<file path="config.mk">
export PLATFORM = ihp-sg13g2
export DESIGN_NAME = stream_mux_arb
export DESIGN_NICKNAME = d
export VERILOG_FILES = /design/src/rtl/mux_pkg.sv /design/src/rtl/rr_arbiter.sv /design/src/rtl/stream_mux_arb.sv
export SDC_FILE = /design/constraint.sdc
export NUM_CORES = 1
export LEC_CHECK = 0
export BUFFER_PORTS_ARGS = -buffer_cell sg13g2_buf_2
export CELL_PAD_IN_SITES_DETAIL_PLACEMENT = 2
export CELL_PAD_IN_SITES_GLOBAL_PLACEMENT = 2
export CORE_ASPECT_RATIO = 1.25
export CORE_UTILIZATION = 29
export DETAILED_ROUTE_END_ITERATION = 6
export GPL_TIMING_DRIVEN = 0
export PLACE_DENSITY = 0.95
export RECOVER_POWER = 25
export REMOVE_ABC_BUFFERS = 1
export SLEW_MARGIN = 20
export SYNTH_ARGS = -nofsm -noshare
export SYNTH_HDL_FRONTEND = slang
export SYNTH_SLANG_ARGS = --single-unit
</file>
<file path="constraint.sdc">
create_clock -name Clk -period 2.6 [get_ports Clk]
set_clock_uncertainty 0.15 [all_clocks]
set_input_delay 0.13 -clock Clk [delete_from_list [all_inputs] [get_ports Clk]]
set_output_delay 0.13 -clock Clk [all_outputs]
set_load 0.1 [all_outputs]
</file>
<file path="src/rtl/mux_pkg.sv">
// Shared definitions for the stream mux/arbiter family: arbitration modes and a
// constant-foldable log2 helper used to size index fields.
package mux_pkg;

  localparam logic MODE_FIXED = 1'b0;
  localparam logic MODE_RR    = 1'b1;

  function automatic int unsigned clog2(input int unsigned value);
    int unsigned res;
    int unsigned v;
    res = 0;
    v   = (value > 0) ? value - 1 : 0;
    while (v > 0) begin
      res = res + 1;
      v   = v >> 1;
    end
    return res;
  endfunction

endpackage

</file>
<file path="src/rtl/rr_arbiter.sv">
// N-way arbiter: lowest-index fixed priority or round-robin starting after ptr.
// Purely combinational; the caller owns the pointer register.
module rr_arbiter
  import mux_pkg::*;
#(
  parameter  int unsigned N    = 3,
  localparam int unsigned SELW = clog2(N)
) (
  input  logic [N-1:0]    req,
  input  logic [SELW-1:0] ptr,
  input  logic            mode,
  output logic [N-1:0]    gnt,
  output logic [SELW-1:0] gnt_idx,
  output logic            any
);

  logic              found;
  logic [SELW-1:0]   idx;

  // Walk candidates in priority order; the first requester wins.
  always_comb begin
    gnt     = '0;
    gnt_idx = '0;
    found   = 1'b0;
    idx     = '0;
    for (int unsigned k = 0; k < N; k++) begin
      if (mode == MODE_RR) begin
        idx = SELW'((32'(ptr) + 32'd1 + k) % N);
      end else begin
        idx = SELW'(k);
      end
      if (!found && req[idx]) begin
        found        = 1'b1;
        gnt[idx]     = 1'b1;
        gnt_idx      = idx;
      end
    end
  end

  assign any = |req;

endmodule

</file>
<file path="src/rtl/stream_mux_arb.sv">
// N-to-1 valid/ready stream selector with a registered output stage.
// Arbitrates only when the output register can load; supports a forced channel.
module stream_mux_arb
  import mux_pkg::*;
#(
  parameter  int unsigned WIDTH = 32,
  parameter  int unsigned N     = 3,
  localparam int unsigned SELW  = clog2(N)
) (
  input  logic                 Clk,
  input  logic                 Reset,
  input  logic [N*WIDTH-1:0]   in_data,
  input  logic [N-1:0]         in_valid,
  output logic [N-1:0]         in_ready,
  input  logic                 mode,
  input  logic                 force_en,
  input  logic [SELW-1:0]      force_sel,
  output logic [WIDTH-1:0]     out_data,
  output logic                 out_valid,
  input  logic                 out_ready,
  output logic [SELW-1:0]      out_sel
);

  logic              loadEn;
  logic [N-1:0]      elig;
  logic [N-1:0]      gnt;
  logic [SELW-1:0]   gntIdx;
  logic              anyGnt;
  logic [SELW-1:0]   rrPtr;
  logic [WIDTH-1:0]  selData;

  assign loadEn = !out_valid || out_ready;

  // An out-of-range forced index leaves nothing eligible.
  always_comb begin
    elig = in_valid;
    if (force_en) begin
      elig = '0;
      if (32'(force_sel) < N) begin
        elig[force_sel] = in_valid[force_sel];
      end
    end
  end

  rr_arbiter #(.N(N)) uArb (
    .req     (elig),
    .ptr     (rrPtr),
    .mode    (mode),
    .gnt     (gnt),
    .gnt_idx (gntIdx),
    .any     (anyGnt)
  );

  assign in_ready = (loadEn && !Reset) ? gnt : '0;

  always_comb begin
    selData = '0;
    for (int i = 0; i < int'(N); i++) begin
      if (gnt[i]) begin
        selData = in_data[i*WIDTH +: WIDTH];
      end
    end
  end

  // Output register and round-robin history; the pointer moves only on a transfer.
  always_ff @(posedge Clk) begin
    if (Reset) begin
      out_valid <= 1'b0;
      out_data  <= '0;
      out_sel   <= '0;
      rrPtr     <= SELW'(N - 1);
    end else if (loadEn) begin
      out_valid <= anyGnt;
      if (anyGnt) begin
        out_data <= selData;
        out_sel  <= gntIdx;
        rrPtr    <= gntIdx;
      end
    end
  end

endmodule
</file>
<file path="ihp-sg13g2_excerpts/config.mk">
# Excerpt of ihp-sg13g2/config.mk
# The design's config.mk overrides what is set with ?=.
export DONT_USE_CELLS += \
sg13g2_lgcp_1 \
sg13g2_sighold \
sg13g2_slgcp_1 \
sg13g2_dfrbp_2
export IO_PLACER_V ?= Metal2
export IO_PLACER_H ?= Metal3
export MIN_ROUTING_LAYER    ?= Metal2
export MAX_ROUTING_LAYER    ?= Metal5
</file>
<file path="ihp-sg13g2_excerpts/tech.lef">
# Excerpt of ihp-sg13g2/lef/sg13g2_tech.lef
LAYER Metal2
  TYPE ROUTING ;
  DIRECTION VERTICAL ;
  PITCH 0.48 ;
  WIDTH 0.20 ;
END Metal2
LAYER Metal3
  TYPE ROUTING ;
  DIRECTION HORIZONTAL ;
  PITCH 0.42 ;
  WIDTH 0.20 ;
END Metal3
LAYER Metal4
  TYPE ROUTING ;
  DIRECTION VERTICAL ;
  PITCH 0.48 ;
  WIDTH 0.20 ;
END Metal4
LAYER Metal5
  TYPE ROUTING ;
  DIRECTION HORIZONTAL ;
  PITCH 0.42 ;
  WIDTH 0.20 ;
END Metal5
# Excerpt of ihp-sg13g2/lef/sg13g2_stdcell.lef
SITE CoreSite
  CLASS CORE ;
  SIZE 0.48 BY 3.78 ;
END CoreSite
</file>
<file path="ihp-sg13g2_excerpts/setRC.tcl">
# Excerpt of ihp-sg13g2/setRC.tcl
# Resistance in kohm and capacitance in pF, per um of wire. Final timing uses extracted values instead.
set_layer_rc -layer Metal2 -resistance 2.53519E-03 -capacitance 1.69121E-04
set_layer_rc -layer Metal3 -resistance 1.54329E-03 -capacitance 1.82832E-04
set_layer_rc -layer Metal4 -resistance 6.31424E-04 -capacitance 1.66454E-04
set_layer_rc -layer Metal5 -resistance 6.84051E-04 -capacitance 8.57431E-05
set_wire_rc -signal -resistance 2.07259E-03 -capacitance 1.73072E-04
set_wire_rc -clock -resistance 2.48603E-03 -capacitance 1.44812E-04
</file>
<file path="ihp-sg13g2_excerpts/cells.lib">
/* Excerpt of the cell library that the flow read, with its values unchanged. Cells: for some kinds
   of gate, the type with the most instances after synthesis of the first run. It also covers part
   of the worst setup path after layout of the first run. Delay tables are given for some arcs of
   that path, cut to the rows and columns near its slews and loads. Of an arc's conditions, only
   those that set its delay on the path are kept. The other tables are samples, cut to their first
   index points. Other cells, attributes and tables are omitted. */
/* ihp-sg13g2/lib/sg13g2_stdcell_typ_1p20V_25C.lib */
library (sg13g2_stdcell_typ_1p20V_25C) {
  delay_model : table_lookup;
  capacitive_load_unit (1,pf);
  leakage_power_unit : "1pW";
  time_unit : "1ns";
  voltage_unit : "1V";
  nom_temperature : 25;
  nom_voltage : 1.2;
  operating_conditions (sg13g2_stdcell_typ_1p20V_25C) {
    process : 1;
    temperature : 25;
    voltage : 1.2;
  }
  lu_table_template (TIMING_DELAY_7x7ds1) {
    variable_1 : input_net_transition;
    variable_2 : total_output_net_capacitance;
  }
  power_lut_template (passive_POWER_7x1ds1) {
    variable_1 : input_transition_time;
  }
  cell (sg13g2_a221oi_1) {
    area : 14.5152;
    pin (Y) {
      direction : "output";
      function : "!((A1*A2)+(B1*B2)+C1)";
      max_capacitance : 0.3;
      timing () {
        related_pin : "C1";
        timing_sense : negative_unate;
        timing_type : combinational;
        when : "(!A1 * !A2 * B1 * !B2)";
        cell_rise (TIMING_DELAY_7x7ds1) {
          index_1 ("0.0186, 0.0966");
          index_2 ("0.0234, 0.039");
          values ( \
            "0.227885, 0.341697", \
            "0.26018, 0.37449" \
          );
        }
      }
    }
    pin (A1) {
      direction : "input";
      capacitance : 0.00296655;
      rise_capacitance : 0.00294125;
      fall_capacitance : 0.00299185;
    }
    pin (A2) {
      direction : "input";
      capacitance : 0.00300247;
      rise_capacitance : 0.00305076;
      fall_capacitance : 0.00295419;
    }
    pin (B1) {
      direction : "input";
      capacitance : 0.00292453;
      rise_capacitance : 0.00291621;
      fall_capacitance : 0.00293285;
    }
    pin (B2) {
      direction : "input";
      capacitance : 0.00302059;
      rise_capacitance : 0.00308525;
      fall_capacitance : 0.00295594;
    }
    pin (C1) {
      direction : "input";
      capacitance : 0.0028559;
      rise_capacitance : 0.00293337;
      fall_capacitance : 0.00277843;
    }
  }
  cell (sg13g2_a22oi_1) {
    area : 10.8486;
    cell_leakage_power : 138.865;
    pin (Y) {
      direction : "output";
      function : "!((A1*A2)+(B1*B2))";
      max_capacitance : 0.3;
    }
    pin (A1) {
      direction : "input";
      capacitance : 0.00310361;
      rise_capacitance : 0.00308057;
      fall_capacitance : 0.00312665;
    }
    pin (A2) {
      direction : "input";
      capacitance : 0.00309569;
      rise_capacitance : 0.00314706;
      fall_capacitance : 0.00304433;
    }
    pin (B1) {
      direction : "input";
      capacitance : 0.00303787;
      rise_capacitance : 0.00317505;
      fall_capacitance : 0.0029007;
    }
    pin (B2) {
      direction : "input";
      capacitance : 0.00301539;
      rise_capacitance : 0.00307879;
      fall_capacitance : 0.002952;
    }
  }
  cell (sg13g2_and3_1) {
    area : 12.7008;
    cell_leakage_power : 146.662;
    pin (X) {
      direction : "output";
      function : "(A*B*C)";
      max_capacitance : 0.3;
    }
    pin (A) {
      direction : "input";
      capacitance : 0.00253572;
      rise_capacitance : 0.0025286;
      fall_capacitance : 0.00254283;
    }
    pin (B) {
      direction : "input";
      capacitance : 0.00251441;
      rise_capacitance : 0.00255653;
      fall_capacitance : 0.00247229;
    }
    pin (C) {
      direction : "input";
      capacitance : 0.00252248;
      rise_capacitance : 0.00257661;
      fall_capacitance : 0.00246835;
    }
  }
  cell (sg13g2_buf_1) {
    area : 7.2576;
    pin (X) {
      direction : "output";
      function : "A";
      max_capacitance : 0.3;
      timing () {
        related_pin : "A";
        timing_sense : positive_unate;
        timing_type : combinational;
        cell_rise (TIMING_DELAY_7x7ds1) {
          index_1 ("0.0186, 0.0966, 0.174");
          index_2 ("0.0234, 0.039, 0.0648, 0.108");
          values ( \
            "0.115315, 0.158891, 0.230819, 0.350969", \
            "0.149228, 0.192875, 0.26469, 0.385024", \
            "0.170779, 0.214343, 0.286279, 0.406452" \
          );
        }
      }
    }
    pin (A) {
      direction : "input";
      capacitance : 0.00226339;
      rise_capacitance : 0.00229273;
      fall_capacitance : 0.00223405;
    }
  }
  cell (sg13g2_buf_2) {
    area : 9.072;
    pin (X) {
      direction : "output";
      function : "A";
      max_capacitance : 0.6;
      timing () {
        related_pin : "A";
        timing_sense : positive_unate;
        timing_type : combinational;
        cell_rise (TIMING_DELAY_7x7ds1) {
          index_1 ("0.174, 0.3294, 0.6408, 1.263");
          index_2 ("0.001, 0.0468, 0.078");
          values ( \
            "0.117733, 0.190429, 0.234213", \
            "0.152792, 0.229717, 0.272788", \
            "0.200937, 0.287749, 0.330368", \
            "0.26609, 0.368462, 0.411913" \
          );
        }
      }
    }
    pin (A) {
      direction : "input";
      capacitance : 0.00261926;
      rise_capacitance : 0.002663;
      fall_capacitance : 0.00257552;
    }
  }
  cell (sg13g2_dfrbpq_1) {
    area : 48.9888;
    cell_leakage_power : 510.516;
    pin (Q) {
      direction : "output";
      function : "IQ";
      max_capacitance : 0.3;
    }
    pin (CLK) {
      direction : "input";
      capacitance : 0.00276968;
      rise_capacitance : 0.00296935;
      fall_capacitance : 0.00253673;
      internal_power () {
        rise_power (passive_POWER_7x1ds1) {
          index_1 ("0.0186, 0.0966, 0.174");
          values ( \
            "0.0110468, 0.0106605, 0.0106869" \
          );
        }
      }
    }
    pin (D) {
      direction : "input";
      capacitance : 0.00141962;
      rise_capacitance : 0.00140953;
      fall_capacitance : 0.00142972;
    }
    pin (RESET_B) {
      direction : "input";
      capacitance : 0.00508666;
      rise_capacitance : 0.00509659;
      fall_capacitance : 0.00507838;
    }
    ff (IQ,IQN) {
      clear : "RESET_B'";
      clocked_on : "CLK";
      next_state : "D";
    }
  }
  cell (sg13g2_inv_1) {
    area : 5.4432;
    pin (Y) {
      direction : "output";
      function : "!(A)";
      max_capacitance : 0.3;
      timing () {
        related_pin : "A";
        timing_sense : negative_unate;
        timing_type : combinational;
        cell_rise (TIMING_DELAY_7x7ds1) {
          index_1 ("0.0186, 0.0966");
          index_2 ("0.001, 0.0234");
          values ( \
            "0.0205647, 0.0848969", \
            "0.0398334, 0.127379" \
          );
        }
      }
    }
    pin (A) {
      direction : "input";
      capacitance : 0.00286745;
      rise_capacitance : 0.0029192;
      fall_capacitance : 0.00281571;
    }
  }
  cell (sg13g2_nand3_1) {
    area : 9.072;
    cell_leakage_power : 87.1848;
    pin (Y) {
      direction : "output";
      function : "!(A*B*C)";
      max_capacitance : 0.3;
      timing () {
        related_pin : "C";
        timing_sense : negative_unate;
        timing_type : combinational;
        cell_rise (TIMING_DELAY_7x7ds1) {
          index_1 ("0.0186, 0.0966");
          index_2 ("0.001, 0.0234");
          values ( \
            "0.0313866, 0.0958941", \
            "0.0617536, 0.139592" \
          );
        }
      }
    }
    pin (A) {
      direction : "input";
      capacitance : 0.00287977;
      rise_capacitance : 0.00291574;
      fall_capacitance : 0.0028438;
    }
    pin (B) {
      direction : "input";
      capacitance : 0.00300949;
      rise_capacitance : 0.00311491;
      fall_capacitance : 0.00290407;
    }
    pin (C) {
      direction : "input";
      capacitance : 0.00297917;
      rise_capacitance : 0.00310025;
      fall_capacitance : 0.00285809;
    }
  }
  cell (sg13g2_o21ai_1) {
    area : 9.072;
    cell_leakage_power : 126.64;
    pin (Y) {
      direction : "output";
      function : "!((A1+A2)*B1)";
      max_capacitance : 0.3;
    }
    pin (A1) {
      direction : "input";
      capacitance : 0.00337155;
      rise_capacitance : 0.00346418;
      fall_capacitance : 0.00327892;
    }
    pin (A2) {
      direction : "input";
      capacitance : 0.0033406;
      rise_capacitance : 0.00352754;
      fall_capacitance : 0.00315366;
    }
    pin (B1) {
      direction : "input";
      capacitance : 0.00320963;
      rise_capacitance : 0.00329962;
      fall_capacitance : 0.00311964;
    }
  }
}
</file>
### Yosys cells after proc, flatten, opt, wreduce, memory -nomap -nowiden

Index checks and enable logic that the tools add are counted.

* flip-flop bits (word level): 37
* output and inout port bits: 38

* $add $sub $neg: 3
* div/mod/pow operators: 3
* magnitude comparators: 9
* muxes and demuxes: 33
* bitwise gates (word level): 3
* reductions and logical operators: 14

Operator list (count)
* $mod 32x2->32 const B: 3
* $mux 32: 3
* $add 32x1->32 const B: 1
* $add 32x2->32 const B: 1
* $mux 3: 6
* $lt 2x3->1 const B: 4
* $mux 2: 6
* $mux 1: 10
* $bmux 1 s2: 4
* $demux 1 s2: 4
* $ge 2x1->1 const B: 4
* $logic_and 1x1->1: 7
* $or 3x3->3: 2
* $logic_not 1->1: 4
* $add 2x1->3 const B: 1
* $and 3x3->3: 1
* $reduce_or 3->1: 1
* $lt 2x2->1 const B: 1
* $reduce_and 2->1: 1
* $logic_or 1x1->1: 1

### Depth between registers and ports, before layout

Gate-level depths: netlist of the first run.

* depth after elaboration: 19
* mapped depth: 8
* gate-level depth less buffers: 5

### By module

A second synthesis of the first run with hierarchy kept.

* cells, all modules: 269
* area, all modules: 4057.0 um^2

Modules (own cells, without submodules)
* stream_mux_arb: instances 1, cells an instance 250, area an instance 3893.7 um^2
* rr_arbiter: instances 1, cells an instance 19, area an instance 163.3 um^2

### Worst setup path before layout of the first run

OpenSTA, ideal clock, no wires.

* path kind: reg2out
* start: reg out_valid
* end: out in_ready[2]
* data arrival time: 1.290 ns
* slack: 1.030 ns
* stages on the path, launching flop included: 6
* buffers on the path: 2
* cell sequence: dfrbpq_1 nand2b_1 and2_1 buf_1 buf_2 and3_1

* word-level cells in the longest chain between the ends: 4

RTL lines
* from (decl): RTL line stream_mux_arb.sv:19 `output logic out_valid,`
* from (signal assigned): RTL line stream_mux_arb.sv:73 `out_valid <= anyGnt;`
* $logic_not 1->1: RTL line stream_mux_arb.sv:32 `assign loadEn = !out_valid || out_ready;`
* $logic_or 1x1->1: RTL line stream_mux_arb.sv:32
* $logic_and 1x1->1: RTL line stream_mux_arb.sv:54 `assign in_ready = (loadEn && !Reset) ? gnt : '0;`
* $mux 3: RTL line stream_mux_arb.sv:54
* to (decl): RTL line stream_mux_arb.sv:14 `output logic [N-1:0] in_ready,`

Every way passes these cells.

### Use of the excerpt's cells after synthesis of the first run

Instances and area
* nand3_1: count 66, area 598.8 um^2
* o21ai_1: count 37, area 335.7 um^2
* dfrbpq_1: count 36, area 1763.6 um^2
* and3_1: count 33, area 419.1 um^2
* a22oi_1: count 33, area 358.0 um^2
* buf_1: count 13, area 94.3 um^2
* buf_2: count 8, area 72.6 um^2
* inv_1: count 6, area 32.7 um^2
* a221oi_1: count 4, area 58.1 um^2
* other types (16): count 47, area 558.8 um^2
* total: count 283, area 4291.6 um^2

### Worst setup path after layout of the first run, arc by arc

Loads are pin plus wire capacitance. Wire resistance can move a delay away from a plain table lookup.

* path kind: in2reg
* input arrival: 0.1300 ns

Arcs
* dlygate4sd3_1: timing arc A to X, edge in and out fall to fall, input wire delay 0.0000 ns, input transition 0.0001 ns, fanout 1, load capacitance 0.0064 pF, arc delay 0.3677 ns
* buf_2: timing arc A to X, edge in and out fall to fall, input wire delay 0.0001 ns, input transition 0.0463 ns, fanout 3, load capacitance 0.0163 pF, arc delay 0.0945 ns
* inv_1: timing arc A to Y, edge in and out fall to rise, input wire delay 0.0001 ns, input transition 0.0374 ns, fanout 1, load capacitance 0.0042 pF, arc delay 0.0353 ns
* buf_1: timing arc A to X, edge in and out rise to rise, input wire delay 0.0000 ns, input transition 0.0282 ns, fanout 6, load capacitance 0.0358 pF, arc delay 0.1540 ns
* buf_1: timing arc A to X, edge in and out rise to rise, input wire delay 0.0003 ns, input transition 0.1512 ns, fanout 8, load capacitance 0.0441 pF, arc delay 0.2220 ns
* nand3_1: timing arc B to Y, edge in and out rise to fall, input wire delay 0.0003 ns, input transition 0.1848 ns, fanout 1, load capacitance 0.0040 pF, arc delay 0.1197 ns
* a221oi_1: timing arc C1 to Y, edge in and out fall to rise, input wire delay 0.0000 ns, input transition 0.0763 ns, fanout 3, load capacitance 0.0319 pF, arc delay 0.3136 ns
* buf_2: timing arc A to X, edge in and out rise to rise, input wire delay 0.0002 ns, input transition 0.4479 ns, fanout 7, load capacitance 0.0543 pF, arc delay 0.2617 ns
* buf_1: timing arc A to X, edge in and out rise to rise, input wire delay 0.0006 ns, input transition 0.1214 ns, fanout 8, load capacitance 0.0487 pF, arc delay 0.2262 ns
* a22oi_1: timing arc A2 to Y, edge in and out rise to fall, input wire delay 0.0014 ns, input transition 0.2033 ns, fanout 1, load capacitance 0.0042 pF, arc delay 0.1216 ns
* nand3_1: timing arc C to Y, edge in and out fall to rise, input wire delay 0.0000 ns, input transition 0.0715 ns, fanout 1, load capacitance 0.0034 pF, arc delay 0.0597 ns
* dlygate4sd3_1: timing arc A to X, edge in and out rise to rise, input wire delay 0.0000 ns, input transition 0.0434 ns, fanout 1, load capacitance 0.0040 pF, arc delay 0.3683 ns

* data arrival time: 2.4776 ns
* data required time: 2.5585 ns
* slack: 0.0809 ns

==> results.sh, run 1 <==
export IMPL_hold_viol_final=0
export IMPL_drive_above_1_share_pct=24.5
export IMPL_leakagePower_nw=492
export IMPL_pin_count=144
export IMPL_maxSlewViolCount=0
export IMPL_r2r_start="rrPtr[1]$_SDFFE_PP1P_"
export IMPL_gr_total_overflow=0
export IMPL_diodes=0
export IMPL_path_buf_inv=8
export IMPL_fin_tns_setup_ps=0
export IMPL_antenna_found_initial=0
export IMPL_n_fill_cell=977
export IMPL_die_x_um=144
export IMPL_worstRegToRegCells=8
export IMPL_crit_top_cell="buf_1"
export IMPL_clock_sinks=36
export IMPL_grt_pass1_vias=3558
export IMPL_startpoint="Reset"
export IMPL_yosysTopAreaCell="dfrbpq_1"
export IMPL_grt_pass1_wl_mm=29.7
export IMPL_r2r_end="out_data[2]$_SDFFE_PP0P_"
export IMPL_syn2layout_area_growth_pct=64.1
export IMPL_crit_type="in -> reg"
export IMPL_wirelength_mm=20.5
export IMPL_core_area_sq_um=14400
export IMPL_initial_core_util_pct=29.9
export IMPL_fin_crit_ps=2520
export IMPL_grt_use_metal2_pct=31.6
export IMPL_min_path_cells=4
export IMPL_worstMarginPinSlew_ps=451
export IMPL_synthMuxAreaShare_pct=0.846
export IMPL_vias=3323
export IMPL_io_buffers=143
export IMPL_cap_violations=0
export IMPL_syn_inst=283
export IMPL_use_metal3_pct=15.0
export IMPL_gp_congestion=0.558
export IMPL_cts_tree="built"
export IMPL_critPathMaxStageDelay_ps=370
export IMPL_netlist_area_sq_um=4290
export IMPL_worst_slack_ps=80.9
export IMPL_place_ws_ps=415
export IMPL_crit_family="buffers and inverters"
export IMPL_yosysSeqAreaShare_pct=41.1
export IMPL_avgSynthCellArea_sq_um=15.2
export IMPL_slew_limit_headroom_pct=82.0
export IMPL_synth_comb_area_leader="simple AND/OR/NAND/NOR gates"
export IMPL_htree_levels=3
export IMPL_placementRows=35
export IMPL_yosysMostFrequentCell="nand3_1"
export IMPL_path_clk_slew_ps=40
export IMPL_outcome="finished, final reports clean"
export IMPL_setup_violations=0
export IMPL_placed_area_sq_um=5790
export IMPL_ir_drop_uv=4530
export IMPL_crit_fanout=8
export IMPL_clockBufferDepth=2
export IMPL_wl_metal4_um=957
export IMPL_synth_xor_area_share_pct=0.338
export IMPL_hp_class="in -> reg"
export IMPL_root_buffer="buf_4"
export IMPL_synthFlopType="dfrbpq_1"
export IMPL_tap_cells=0
export IMPL_whs_endpoint="out_data[25]$_SDFFE_PP0P_"
export IMPL_use_metal4_pct=0.444
export IMPL_final_antenna_net_count=0
export IMPL_timing_final_crit_share_pct=96.9
export IMPL_clk_latency_ps=230
export IMPL_regToRegSetupSlack_ps=320
export IMPL_rsz0062_at_grt="false"
export IMPL_nNetsFinal=660
export IMPL_hold_ws_ps=17.4
export IMPL_first_iter_violations=226
export IMPL_grt_usage_pct=11.3
export IMPL_synth_compound_area_share_pct=19.4
export IMPL_yosys_area_share_simple_pct=28.8
export IMPL_drv_fanout=0
export IMPL_vias_per_cell=5.98
export IMPL_dp_cells=473
export IMPL_dr_pass1_iters=5
export IMPL_min_from="in_data[89]"
export IMPL_crit_path_start_kind="primary input"
export IMPL_synth_top_cell_area_share_pct=41.1
export IMPL_die_h_um=171
export IMPL_drc=0
export IMPL_ys_top_cells_by_area="dfrbpq_1, nand3_1, and3_1"
export IMPL_routedWlPerCell_um=36.9
export IMPL_synth_common_cells="nand3_1, o21ai_1, dfrbpq_1"
export IMPL_worstPathArrival_ps=2480
export IMPL_crit_slowest_cell="dlygate4sd3_1"
export IMPL_routedLengthmetal2_mm=11.9
export IMPL_grt_start_max_net_pins=9
export IMPL_p_per_area_nw_per_um2=236
export IMPL_synth_seq_cells=36
export IMPL_die_area_sq_um=24600
export IMPL_crit_chain="dlygate4sd3_1 -> buf_2 -> inv_1 -> buf_1 -> buf_1 -> nand3_1 -> a221oi_1 -> buf_2 -> buf_1 -> a22oi_1 -> nand3_1 -> dlygate4sd3_1"
export IMPL_yosys_warnings=1
export IMPL_synthDistinctLibCells=25
export IMPL_final_cells=556
export IMPL_crit_required_ps=2560
export IMPL_fin_area_sq_um=7050
export IMPL_top_usage_layer="Metal2"
export IMPL_fmax_mhz=397
export IMPL_dr_wl_metal3_mm=7.66
export IMPL_cts_made_buffers=9
export IMPL_place_hpwl_mm=14.1
export IMPL_end_kind="register"
==> layout by cell type, fill, tap and decap left out <==
cell,n
buf_2,126
dlygate4sd3_1,69
nand3_1,66
buf_1,61
o21ai_1,37
dfrbpq_1,36
tiehi,36
a22oi_1,33
and3_1,33
inv_1,10
buf_4,9
and2_1,7
a21oi_1,6
nand2b_1,5
a221oi_1,4
nor2b_1,3
nand2_1,3
nor2_1,2
or2_1,2
mux2_1,2
nor3_1,2
xnor2_1,1
nand4_1,1
a21oi_2,1
a21o_1,1
==> metrics by stage <==
stage | power [mW] | utilization, %
floorplan | 1.14 | -
global placement | 1.28 | 38.2
detailed placement | 1.31 | 40.3
CTS | 1.65 | 49.1
global route | 1.72 | 49.1
finish | 1.66 | 49.1
==> worst max path at each step <==
| stage | end | cells after the start |
|---|---|---|
| after floorplan | out_data[0]$_SDFFE_PP0P_ | 5 |
| final | out_data[2]$_SDFFE_PP0P_ | 12 |
| after CTS | out_data[14]$_SDFFE_PP0P_ | 12 |
| after global placement | in_ready[1] | 5 |
| after global routing | out_data[2]$_SDFFE_PP0P_ | 12 |
| after detailed placement | out_data[11]$_SDFFE_PP0P_ | 10 |
==> layer usage <==
| metal | vias to the layer above | share of wire [%] |
|---|---|---|
| Metal1 | 1591 | - |
| Metal5 | - | 0.034 |
| Metal4 | 2 | 4.7 |
| Metal3 | 116 | 37 |
| Metal2 | 1614 | 58 |
==> where the power goes <==
part | internal [mW] | switching, mW
Combinational | 0.174 | 0.361
Clock | 0.132 | 0.152
Sequential | 0.819 | 0.0232
==> what timing repair did <==
action	4_1_cts	5_1_grt
gates resized for setup	0	1
hold endpoints to repair	34	1
hold buffers	68	1
setup buffers	0	1
setup endpoints to repair	0	2
==> worst reg2reg max path: stages, from the launching register on <==
cell,delay [ps]
dfrbpq_1,260
xnor2_1,140
nand3_1,140
a221oi_1,420
buf_2,260
buf_1,230
a22oi_1,120
nand3_1,60
dlygate4sd3_1,370
==> layout make-up <==
type | instances | area (sq um) | area share [%]
Multi-Input combinational cell | 209 | 2120 | 30.1
Clock buffer | 9 | 131 | 1.85
Sequential cell | 36 | 1760 | 25.0
Tie cell | 36 | 261 | 3.71
Inverter | 6 | 32.7 | 0.464
Timing Repair Buffer | 256 | 2710 | 38.5
Clock inverter | 4 | 21.8 | 0.309
==> cell families (layout without fill, tap and decap cells) <==
kind of cell / after synthesis / in the layout
flops: 36 / 36
buf+inv: 37 / 275
compound gates: 82 / 82
other cells: 1 / 36
xor+xnor: 1 / 1
simple gates: 124 / 124
mux: 2 / 2
==> registers in the layout, summed over array words and instances, names as in the netlist <==
register and count:
out_data 32, out_sel 2, out_valid 1, rrPtr 1
(Power assumes the default switching activity.)
==> inputs of run 2 (changes only) <==
--- a/config.mk
+++ b/config.mk
@@ -10,4 +10,5 @@
 export CELL_PAD_IN_SITES_GLOBAL_PLACEMENT = 2
 export CORE_ASPECT_RATIO = 1.25
+export CORE_MARGIN = 25
 export CORE_UTILIZATION = 29
 export DETAILED_ROUTE_END_ITERATION = 6
--- a/constraint.sdc
+++ b/constraint.sdc
@@ -3,3 +3,3 @@
 set_input_delay 0.13 -clock Clk [delete_from_list [all_inputs] [get_ports Clk]]
 set_output_delay 0.13 -clock Clk [all_outputs]
-set_load 0.1 [all_outputs]
+set_load 0.005 [all_outputs]
==> run 2 against run 1 <==
  * First-iteration DRC count is 30% higher
  * Clock power is 3% lower
  * Critical path depth rose by 1
  * Critical endpoint is now out_data[18]$_SDFFE_PP0P_
  * Highest routed layer is now Metal4
==> results.sh, run 2 (synthesized netlist as in run 1, its figures left out) <==
export IMPL_largest_reg_flops=32
export IMPL_crit_required_ps=2550
export IMPL_final_cells=556
export IMPL_grt_pass1_wl_mm=31.8
export IMPL_drv_fanout=0
export IMPL_layout_commonest_cell="buf_2"
export IMPL_postLayoutCoreUtil_pct=49.4
export IMPL_cts_made_buffers=9
export IMPL_worst_slack_ps=95.0
export IMPL_die_area_sq_um=29500
export IMPL_hp_class="in -> reg"
export IMPL_cts_tree="built"
export IMPL_total_power_mw=1.47
export IMPL_dr_pass1_iters=4
export IMPL_crit_family="buffers and inverters"
export IMPL_drive_above_1_share_pct=25.5
export IMPL_pin_count=144
export IMPL_crit_fanout=8
export IMPL_worstPathArrival_ps=2450
export IMPL_dp_cells=473
export IMPL_first_iter_violations=294
export IMPL_core_area_sq_um=14300
export IMPL_syn2layout_area_growth_pct=64.6
export IMPL_gp_congestion=0.579
export IMPL_grt_start_max_net_pins=9
export IMPL_die_x_um=159
export IMPL_fin_area_sq_um=7070
export IMPL_clockBufferDepth=2
export IMPL_p_sw_uw=345
export IMPL_clock_sinks=36
export IMPL_maxSlewViolCount=0
export IMPL_crit_chain="dlygate4sd3_1 -> buf_2 -> inv_1 -> buf_1 -> buf_2 -> nand3_1 -> a221oi_1 -> buf_1 -> buf_2 -> buf_1 -> a22oi_1 -> dlygate4sd3_1 -> nand3_1"
export IMPL_rsz0062_at_grt="false"
export IMPL_fmax_mhz=399
export IMPL_place_ws_ps=433
export IMPL_n_fill_cell=976
export IMPL_outcome="finished, final reports clean"
export IMPL_postCtsSetupRepairBufs=0
export IMPL_routedWlPerCell_um=40.5
export IMPL_seq_area_sq_um=1760
export IMPL_seqPwrFrac_pct=57.4
export IMPL_root_buffer="buf_4"
export IMPL_vias_per_cell=6.20
export IMPL_p_per_area_nw_per_um2=208
export IMPL_placed_area_sq_um=5790
export IMPL_initial_core_util_pct=30.0
export IMPL_timing_final_crit_share_pct=96.3
export IMPL_leakagePower_nw=490
export IMPL_crit_path_start_kind="primary input"
export IMPL_drc=0
export IMPL_ir_drop_uv=2380
export IMPL_tap_cells=0
export IMPL_io_buffers=143
export IMPL_final_cell_mix="buf_2, dlygate4sd3_1, nand3_1"
export IMPL_multi_input_area_sq_um=2120
export IMPL_reg_top3="out_data x32, out_sel x2"
export IMPL_crit_type="in -> reg"
export IMPL_clkPwrFrac_pct=18.8
export IMPL_final_antenna_net_count=0
export IMPL_worstMarginPinSlew_ps=237
export IMPL_end_kind="register"
export IMPL_htree_levels=3
export IMPL_nNetsFinal=660
export IMPL_placementRows=35
export IMPL_worstRegToRegCells=9
export IMPL_wirelength_mm=22.5
export IMPL_gr_total_overflow=0
export IMPL_cp_num_cells=13
export IMPL_p_comb_share_pct=23.8
export IMPL_min_path_cells=4
export IMPL_vias=3446
export IMPL_cap_violations=0
export IMPL_p_int_mw=1.12
export IMPL_switching_share_pct=23.5
export IMPL_top_register="out_data"
export IMPL_crit_slowest_cell="dlygate4sd3_1"
export IMPL_path_buf_inv=9
export IMPL_setup_violations=0
export IMPL_slew_limit_headroom_pct=90.5
export IMPL_grt_usage_pct=10.0
export IMPL_critPathMaxStageDelay_ps=410
export IMPL_place_hpwl_mm=15.1
export IMPL_grt_pass1_vias=3630
export IMPL_antenna_found_initial=0
export IMPL_die_h_um=186
export IMPL_hold_viol_final=0
export IMPL_diodes=0
export IMPL_path_clk_slew_ps=40
export IMPL_fin_crit_ps=2510
export IMPL_clk_latency_ps=230
-- run 2: changes by cell type in the layout (fill, tap and decap cells not counted) --
cell and delta:
dlygate4sd3_1 +1, buf_2 +6, buf_1 -7
-- run 2: worst register-to-register path: cells and delay by family, from the launching register on --
family          cells  stage delay [ps]
flops               1              260
buf+inv             4             1080
compound gates      2              290
simple gates        2              210
xor+xnor            1              150
-- run 2: path summary, 6_finish.rpt --
check,from,to,slack [ps]
max reg2reg,rrPtr[1]$_SDFFE_PP1P_,out_data[18]$_SDFFE_PP0P_,340
min reg2reg,out_sel[1]$_SDFFE_PP0P_,out_sel[1]$_SDFFE_PP0P_,160
min,in_data[84],out_data[20]$_SDFFE_PP0P_,10
max,Reset,out_data[18]$_SDFFE_PP0P_,90
-- run 2: area by class of cell --
type                    count  area share, %
repair buffers            256           38.7
multi-input cells         209           30.0
flip-flops and latches     36           25.0
tie cells                  36           3.70
clock buffers               9           1.85
inverters                   6          0.462
clock inverters             4          0.308
-- run 2: metal layers --
layer   vias to the layer above  GRT usage [%]  wire length, um
Metal5                        -              0                0
Metal4                        0          0.637             1170
Metal3                      151           13.0             8320
Metal2                     1703           28.7            13000
Metal1                     1592              -                -
-- run 2: what timing repair did --
action | 4_1_cts | 5_1_grt
gates resized for setup | 0 | 7
hold buffers | 70 | 0
setup endpoints to repair | 0 | 14
endpoints found under the hold margin | 34 | 0
-- run 2: per-stage QoR --
step	hold WS [ps]	setup TNS, ps
after floorplan	32.7	0
after global placement	109	-41670
after detailed placement	116	0
after CTS	0.689	0
after global routing	3.20	0
final	10.1	0
-- run 2: power groups by stage --
stage	clock network (mW)	logic, mW	registers, mW
after floorplan	0	0.0958	0.846
after global placement	0	0.241	0.845
after detailed placement	0	0.268	0.849
after CTS	0.283	0.335	0.840
after global routing	0.303	0.377	0.848
final	0.276	0.350	0.845
